`src/rtl/alu_pkg.sv`:
```
// Shared types and defaults for the handshaked ALU core.
// Opcode and FSM state encodings live here.
package alu_pkg;

    localparam int WIDTH_DEF   = 64;
    localparam int SHAMT_W_DEF = 6;
    localparam int OP_W_DEF    = 3;

    typedef enum logic [2:0] {
        OP_ADD = 3'd0,
        OP_SUB = 3'd1,
        OP_AND = 3'd2,
        OP_OR  = 3'd3,
        OP_XOR = 3'd4,
        OP_SLL = 3'd5,
        OP_SRL = 3'd6,
        OP_MUL = 3'd7
    } alu_op_e;

    typedef enum logic [1:0] {
        ST_IDLE = 2'd0,
        ST_CALC = 2'd1,
        ST_RESP = 2'd2
    } state_e;

endpackage

```
`src/rtl/alu_hs_core_if.sv`:
```
// Request/response handshake bundle for the ALU core.
// slave = core side, master = requester/consumer side.
interface alu_hs_core_if #(
    parameter int WIDTH = 64,
    parameter int OP_W  = 3
);

    logic [WIDTH-1:0] in1;
    logic [WIDTH-1:0] in2;
    logic [OP_W-1:0]  op;
    logic             in_valid;
    logic             in_ready;
    logic [WIDTH-1:0] res;
    logic             out_valid;
    logic             out_ready;

    modport slave (
        input  in1, in2, op, in_valid, out_ready,
        output in_ready, res, out_valid
    );

    modport master (
        output in1, in2, op, in_valid, out_ready,
        input  in_ready, res, out_valid
    );

endinterface

```
`src/rtl/alu_mul_iter.sv`:
```
// Iterative unsigned shift-add multiplier, one bit per cycle.
// o_done/o_product are valid combinationally on the last iteration.
module alu_mul_iter #(
    parameter int WIDTH = 64
) (
    input  logic             clk,
    input  logic             rst,
    input  logic             i_start,
    input  logic [WIDTH-1:0] i_a,
    input  logic [WIDTH-1:0] i_b,
    output logic             o_busy,
    output logic             o_done,
    output logic [WIDTH-1:0] o_product
);

    localparam int CNT_W = $clog2(WIDTH) + 1;

    logic [WIDTH-1:0] r_a;
    logic [WIDTH-1:0] r_b;
    logic [WIDTH-1:0] r_acc;
    logic [CNT_W-1:0] r_cnt;
    logic             r_busy;
    logic [WIDTH-1:0] w_acc_nxt;
    logic             w_last;

    assign w_acc_nxt = r_b[0] ? (r_acc + r_a) : r_acc;
    assign w_last    = r_busy && (r_cnt == CNT_W'(WIDTH - 1));
    assign o_busy    = r_busy;
    assign o_done    = w_last;
    assign o_product = w_acc_nxt;

    always_ff @(posedge clk or posedge rst) begin
        if (rst) begin
            r_a    <= '0;
            r_b    <= '0;
            r_acc  <= '0;
            r_cnt  <= '0;
            r_busy <= 1'b0;
        end else if (i_start) begin
            r_a    <= i_a;
            r_b    <= i_b;
            r_acc  <= '0;
            r_cnt  <= '0;
            r_busy <= 1'b1;
        end else if (r_busy) begin
            r_acc <= w_acc_nxt;
            r_a   <= r_a << 1;
            r_b   <= r_b >> 1;
            r_cnt <= r_cnt + 1'b1;
            if (w_last) begin
                r_busy <= 1'b0;
            end
        end
    end

endmodule

```
`src/rtl/alu_hs_core.sv`:
```
// Handshaked ALU: single-cycle logic/arith ops plus iterative MUL.
// One transaction in flight; result is registered and held until retired.
module alu_hs_core
    import alu_pkg::*;
#(
    parameter int WIDTH   = WIDTH_DEF,
    parameter int OP_W    = OP_W_DEF,
    parameter int SHAMT_W = SHAMT_W_DEF
) (
    input logic          clk,
    input logic          rst,
    alu_hs_core_if.slave bus
);

    localparam logic [1:0] S_IDLE = ST_IDLE;
    localparam logic [1:0] S_CALC = ST_CALC;
    localparam logic [1:0] S_RESP = ST_RESP;

    logic [1:0]         r_state;
    logic [WIDTH-1:0]   r_res;
    logic               r_rdy_en;

    logic               w_accept;
    logic               w_is_mul;
    logic               w_mul_start;
    logic               w_mul_busy;
    logic               w_mul_done;
    logic [WIDTH-1:0]   w_mul_prod;
    logic [WIDTH-1:0]   w_alu;
    logic [SHAMT_W-1:0] w_shamt;
    alu_op_e            w_op;

    // r_rdy_en keeps in_ready low during reset and for the first edge after it
    assign bus.in_ready  = r_rdy_en
                         & ((r_state == S_IDLE)
                         | ((r_state == S_RESP) & bus.out_ready));
    assign bus.out_valid = (r_state == S_RESP);
    assign bus.res       = r_res;

    assign w_op        = alu_op_e'(bus.op);
    assign w_accept    = bus.in_valid & bus.in_ready;
    assign w_is_mul    = (w_op == OP_MUL);
    assign w_mul_start = w_accept & w_is_mul & ~w_mul_busy;
    assign w_shamt     = bus.in2[SHAMT_W-1:0];

    always_comb begin
        w_alu = '0;
        case (w_op)
            OP_ADD:  w_alu = bus.in1 + bus.in2;
            OP_SUB:  w_alu = bus.in1 - bus.in2;
            OP_AND:  w_alu = bus.in1 & bus.in2;
            OP_OR:   w_alu = bus.in1 | bus.in2;
            OP_XOR:  w_alu = bus.in1 ^ bus.in2;
            OP_SLL:  w_alu = bus.in1 << w_shamt;
            OP_SRL:  w_alu = bus.in1 >> w_shamt;
            default: w_alu = '0;
        endcase
    end

    alu_mul_iter #(
        .WIDTH(WIDTH)
    ) u_mul (
        .clk      (clk),
        .rst      (rst),
        .i_start  (w_mul_start),
        .i_a      (bus.in1),
        .i_b      (bus.in2),
        .o_busy   (w_mul_busy),
        .o_done   (w_mul_done),
        .o_product(w_mul_prod)
    );

    always_ff @(posedge clk or posedge rst) begin
        if (rst) begin
            r_state  <= S_IDLE;
            r_res    <= '0;
            r_rdy_en <= 1'b0;
        end else begin
            r_rdy_en <= 1'b1;
            case (r_state)
                S_IDLE, S_RESP: begin
                    if (w_accept) begin
                        if (w_is_mul) begin
                            r_state <= S_CALC;
                        end else begin
                            r_res   <= w_alu;
                            r_state <= S_RESP;
                        end
                    end else if ((r_state == S_RESP) && bus.out_ready) begin
                        r_state <= S_IDLE;
                    end
                end
                S_CALC: begin
                    if (w_mul_done) begin
                        r_res   <= w_mul_prod;
                        r_state <= S_RESP;
                    end
                end
                default: r_state <= S_IDLE;
            endcase
        end
    end

endmodule
```
`src/flat_wrapper.sv`:
```
// flat-port wrapper written by rule: the top's interface ports become plain ports
module alu_hs_core_flat import alu_pkg::*;
#(
    parameter int WIDTH   = WIDTH_DEF,
    parameter int OP_W    = OP_W_DEF,
    parameter int SHAMT_W = SHAMT_W_DEF
)
  (clk, rst, bus_in1, bus_in2, bus_op, bus_in_valid, bus_out_ready, bus_in_ready, bus_res, bus_out_valid);
  alu_hs_core_if #(.WIDTH(WIDTH), .OP_W(OP_W)) bus_i ();
  input logic clk;
  input logic rst;
  input wire logic [$bits(bus_i.in1)-1:0] bus_in1;
  input wire logic [$bits(bus_i.in2)-1:0] bus_in2;
  input wire logic [$bits(bus_i.op)-1:0] bus_op;
  input wire logic [$bits(bus_i.in_valid)-1:0] bus_in_valid;
  input wire logic [$bits(bus_i.out_ready)-1:0] bus_out_ready;
  output wire logic [$bits(bus_i.in_ready)-1:0] bus_in_ready;
  output wire logic [$bits(bus_i.res)-1:0] bus_res;
  output wire logic [$bits(bus_i.out_valid)-1:0] bus_out_valid;
  assign bus_i.in1 = bus_in1;
  assign bus_i.in2 = bus_in2;
  assign bus_i.op = bus_op;
  assign bus_i.in_valid = bus_in_valid;
  assign bus_i.out_ready = bus_out_ready;
  assign bus_in_ready = bus_i.in_ready;
  assign bus_res = bus_i.res;
  assign bus_out_valid = bus_i.out_valid;
  alu_hs_core #(.WIDTH(WIDTH), .OP_W(OP_W), .SHAMT_W(SHAMT_W)) u_core (.clk(clk), .rst(rst), .bus(bus_i));
endmodule
```
`config.mk`:
```
export PLATFORM = ihp-sg13g2
export DESIGN_NAME = alu_hs_core_flat
export DESIGN_NICKNAME = d
export VERILOG_FILES = /design/src/rtl/alu_pkg.sv /design/src/rtl/alu_hs_core_if.sv /design/src/rtl/alu_mul_iter.sv /design/src/rtl/alu_hs_core.sv /design/src/flat_wrapper.sv
export SDC_FILE = /design/constraint.sdc
export NUM_CORES = 2
export LEC_CHECK = 0
export ABC_AREA = 1
export ABC_CLOCK_PERIOD_IN_PS = 4900
export BUFFER_PORTS_ARGS = -buffer_cell sg13g2_buf_2
export CORE_UTILIZATION = 58
export CTS_BUF_LIST = sg13g2_buf_8
export DETAILED_ROUTE_END_ITERATION = 10
export PLACE_DENSITY = 0.79
export REMOVE_ABC_BUFFERS = 1
export SYNTH_ARGS = -nofsm -noshare
export SYNTH_HDL_FRONTEND = slang
export SYNTH_SLANG_ARGS = --single-unit
```
`constraint.sdc`:
```
create_clock -name clk -period 4.9 [get_ports clk]
set_input_delay 0.49 -clock clk [delete_from_list [all_inputs] [get_ports clk]]
set_output_delay 0.49 -clock clk [all_outputs]
set_load 0.01 [all_outputs]
```
# == Word-level counts from Yosys, hierarchy flattened ==
# Index checks and enable logic that the tools add are counted.
# totals
inputBits,135
out_inout_bits,66
reg_bits,267
# classes
n_addsub,4
reduce_logical,9
eq_ne,14
mux,22
shift,2
n_bitwise,10
# op_table
op,n
two-way mux 64 bit,10
case mux 64 bit (7 select lines),1
adder 64 bit,2
case mux 64 bit (2 select lines),1
bitwise AND 64 bit,1
bitwise OR 64 bit,1
left shift 64 x 6 -> 64 bit,1
>> shifter 64 x 6 -> 64 bit,1
subtractor 64 bit,1
XOR 64 bit,1
two-way mux 7 bit,2
"== test 3 bit, second input constant",4
two-way mux 2 bit,4
"adder 7 x 1 -> 7 bit, second input constant",1
"== test 7 x 6 -> 1 bit, second input constant",1
"== test 3 x 2 -> 1 bit, second input constant",2
bitwise AND 1 bit,5
"inequality test 2 bit, second input constant",2
case mux 2 bit (2 select lines),1
AND reduction 4 bit,1
nonzero test 2 bit,2
"== test 3 x 1 -> 1 bit, second input constant",1
logical NOT 3 bit,1
two-way mux 1 bit,3
other kinds (10),11

# == Longest topological paths before layout ==
# logic_depth
word_depth,8
mapped_depth,69

# == Hierarchy ==
# From an unflattened synthesis, not the netlist that was laid out.
# hier_totals
cells_unflattened,4936
hier_area_um2,53919.2
# by_module_without_submodules
mod,n_inst,area_each_um2,cells_per_inst,seq_area_each_um2
alu_hs_core,1,31729.5,3272,3282.2
alu_mul_iter,1,22189.8,1664,9797.8

# == Worst setup path before layout ==
# Ideal clock, no wire load.
# synth_timing
path_type,input-to-reg
startpoint,input bus_in2[0]
endpoint,register u_core.r_res[63] (netlist: u_core.bus.res[63])
setup_ns,0.117
t_arrival_ns,4.981
n_path_buf,3
setup_slack_ns,-0.198
cell_stages,52
path_cell_list,buf_8 > nor2_2 > inv_4 > nor3_2 > nand2_2 > nor3_2 > nand3_1 > nor2_2 > nand4_1 > nor2_2 > inv_2 > nor2_2 > nand4_1 > nor2_2 > nand3_1 > nor2_2 > nand3_1 > nor4_2 > [... 16 more ...] > nor3_2 > and2_2 > inv_2 > nor2_2 > nand2_2 > o21ai_1 > xnor2_1 > nor2_1 > nand2b_2 > buf_4 > nor2_1 > a221oi_1 > nand3b_1 > nand3_1 > nand3_1 > nand2_2 > nand2_2 > nand2_2
# synth_via
elab_chain_cells,5
# synth_lines
element,line_no,source
from (decl),flat_wrapper.sv:13,input wire logic [$bits(bus_i.in2)-1:0] bus_in2;
subtractor 64 bit (tied with other cells),alu_hs_core.sv:50,OP_SUB: w_alu = bus.in1 - bus.in2;
case mux 64 bit (7 select lines) (*),alu_hs_core.sv:48,case (w_op)
two-way mux 64 bit (*),alu_hs_core.sv:83,if (w_is_mul) begin
two-way mux 64 bit (*),alu_hs_core.sv:82,if (w_accept) begin
case mux 64 bit (2 select lines) (*),alu_hs_core.sv:80,case (r_state)
to (signal assigned),alu_hs_core.sv:86,r_res <= w_alu;
to (signal assigned),alu_hs_core.sv:95,r_res <= w_mul_prod;
to (decl),alu_hs_core.sv:20,logic [WIDTH-1:0] r_res;
# Every way passes the cells marked *; elsewhere a longest branch is shown, timed or not. The select of a mux whose other input is x is not followed.
# A chain may end at the register's enable or synchronous reset.

# == Worst setup path after layout ==
# Ends and elaborated chain as after synthesis.

==> out/metrics.yaml <==
outcome: "complete, but fails checks"
violations: "negative setup slack"
synth.top_cell.area_share_pct: 24.7
synth.area.mux_share_pct: 3.64
core_area_sq_um: 90000
skew_ns: 0.0206
grt_pass1_vias: 33100
synth-simple-area-share_pct: 37.3
fillers: 5056
clock_path_buffers: 3
synth_compound_area_share_pct: 19.3
whs_ns: 0.298
area_growth_pct: 12.9
grt_max_degree: 9
r2r.worst_path.cells: 50
finalHoldViolCount: 0
endpoint_kind: "flop"
cts_root_buffer: "buf_8"
drt_wl_total_um: 150000
ys_seq_area_share_pct: 24.7
startpoint_type: "input pin"
crit_required_ns: 5.09
setup_ws_ns: -0.389
cts_buffers: 43
multi_input_area_sq_um: 34100
drive_above_1_share_pct: 8.78
max_freq_ghz: 0.189
p_seq_share_pct: 47.3
ir_drop_uv: 4990
maxSlewViolCount: 0
yosysUniqueCellTypes: 38
drv_fanout: 0
grt.total_usage_pct: 16.6
power_leakage_nw: 2140
hp-start: "u_core.bus.res[38]$_DFFE_PP0P_"
rsz0062_at_grt: "yes"
die_y_um: 337
gp_congestion: 0.659
dieWidth_um: 337
p_clk_share_pct: 15.1
crit_type: "input pin to flop"
syn-cell-area_sq_um: 52900
dp_cells: 5557
worstReg2RegEnd: "u_core.u_mul.r_acc[60]$_DFFE_PP0P_"
hp-class: "flop to flop"
p_sw_mw: 3.00
syn_inst: 5027
start_util_pct: 58.8
clock_latency_ns: 0.32
ctsHtreeMaxLevel: 3
cp-endpoint: "u_core.bus.res[63]$_DFFE_PP0P_"
synth_area_leaders: "dfrbpq_1 25%, nand2_1 17%, o21ai_1 9.3%, a21oi_1 7.6%, buf_1 5.7%"
viasPerCell: 6.35
grt_pass1_wl_um: 222000
drv_cap: 0
yosys_warnings: 1
final_nets: 5844
syn_avg_cell_area_sq_um: 10.5
reg2reg_from: "u_core.u_mul.r_a[1]$_DFFE_PP0P_"
slew_headroom_pct: 73.6
synth_area_leader_cell: "dfrbpq_1"
critPathLaunch: "bus_in2[0]"
ioPinCount: 201
critPathSlowestCell: "nand4_1"
finalCritPeriodShare_pct: 108
fp-row-count: 79
cts_tree: "built"
synth_seq_cells: 267
route.vias.total: 36300
drc: 0
critPathMaxFanout: 4
grt-ovfl-total: 0
antenna_left: 0
layout.cells.non_filler: 5716
taps: 0
grt_antenna_before_repair: 0
first_pass_iters: 5
die_area_sq_um: 114000
pwr-share-comb_pct: 37.6
layout_commonest_cell: "nand2_1"
regArea_sq_um: 13100
max_stage_delay_ns: 0.17
diodes: 0
internal_power_mw: 5.92
synth_xor_area_share_pct: 3.13
io_buffers: 200
dpl.hpwl_um: 125000
synth_comb_area_leader: "simple AND/OR/NAND/NOR gates"
switching_share_pct: 33.6
worst_slew_pin_slew_ns: 0.662
wl_per_cell_um: 26.3
critPathArrivalTime_ns: 5.48
path_common_cell: "nor2_2"
final_cell_mix: "1170 x nand2_1, 837 x buf_1, 542 x o21ai_1"
setup_violations: 14
drt_iter0_drc: 3516
min_period_ns: 5.29
path_clk_slew_ns: 0.03
cts_num_sinks: 267
power.density_nw_per_um2: 149
rrSetupSlack_ns: 0.07
## how the worst min path moves through the flow
stage / end / slack [ns] / cells past startpoint
2_1_floorplan: u_core.u_mul.r_cnt[6]$_DFFE_PP0P_ / 0.28 / 2
3_3_place_gp: u_core.bus.res[19]$_DFFE_PP0P_ / 0.29 / 2
3_5_place_dp: u_core.bus.res[3]$_DFFE_PP0P_ / 0.29 / 2
4_1_cts: u_core.u_mul.r_b[63]$_DFFE_PP0P_ / 0.30 / 2
5_1_grt: u_core.bus.res[42]$_DFFE_PP0P_ / 0.31 / 2
6_report: u_core.bus.res[38]$_DFFE_PP0P_ / 0.30 / 2
## through the flow
step	TNS [ns]	setup WS, ns	instance area (sq um)	power (mW)	utilization (%)
floorplan	-202.29	-1.62	49700	6.33	-
finish	-3.46	-0.389	59700	8.92	66.4
detailed placement	-5.52	-0.558	57000	7.38	63.4
CTS	-0.498	-0.125	58800	8.74	65.3
global route	-11.64	-0.749	59700	9.39	66.4
global placement	-4.27	-0.460	57000	7.28	63.4
## repair_timing
item                                    in CTS  in global routing
cloned                                       0                  0
hold buffers                                 0                  0
endpoints found under the setup margin      13                 37
gates resized for setup                     25                145
pin swaps                                   16                 90
setup buffers                               61                 89
## kinds of logic (layout without fill, tap and decap cells)
family	after synthesis	in the layout
AOI/OAI and AO/OA	1094	1094
xor gates and xnor gates	114	114
buffers and inverters	983	1672
DFF	267	267
muxes	106	106
other	1	1
and+or+nand+nor	2462	2462
## cell type report
type | count | area share, %
Clock buffer | 50 | 1.97
Inverter | 549 | 5.09
Clock inverter | 2 | 0.0182
Tie cell | 1 | 0.0122
Sequential cell | 267 | 21.9
Multi-Input combinational cell | 3776 | 57.1
Timing Repair Buffer | 1071 | 13.9
## layer usage
metal,vias up,routed length (um),GRT usage [%]
Metal1,17800,-,-
Metal2,16200,65400,38.1
Metal3,2142,67300,27.5
Metal4,149,16100,1.54
Metal5,-,1440,0.200
## power by group through the flow
stage / clock network (mW) / logic (mW) / registers, mW
2_1_floorplan: 0 / 2.05 / 4.28
3_3_place_gp: 0 / 3.05 / 4.22
3_5_place_dp: 0 / 3.14 / 4.24
4_1_cts: 1.34 / 3.18 / 4.21
5_1_grt: 1.42 / 3.70 / 4.27
6_report: 1.34 / 3.35 / 4.22
## cells in the mapped netlist (all sizes together)
cell / n
nand2: 1282
inv: 549
o21ai: 542
a21oi: 444
buf: 434
nor2: 425
nand3: 318
dfrbpq: 267
nand2b: 161
nor3: 109
mux2: 106
xnor2: 103
a22oi: 67
nand4: 53
nor4: 36
a21o: 33
nor2b: 28
and2: 22
nand3b: 16
xor2: 11
a221oi: 8
and3: 8
or2: 4
tiehi: 1
## flip-flops by register name, indices dropped and copies added, names as in the netlist
register / cells
u_core.u_mul.r_b: 64
u_core.r_rdy_en: 1
u_core.u_mul.o_busy: 1
u_core.r_state: 2
u_core.u_mul.r_cnt: 7
u_core.u_mul.r_a: 64
u_core.u_mul.r_acc: 64
u_core.bus.res: 64
## worst max-delay path: cells and delay by family
kind | cells | cell delay [ns]
compound gates | 2 | 0.26
xor+xnor | 1 | 0.15
buf+inv | 9 | 0.65
simple gates | 42 | 3.93
Note: power is estimated with default switching activity, not from simulation.
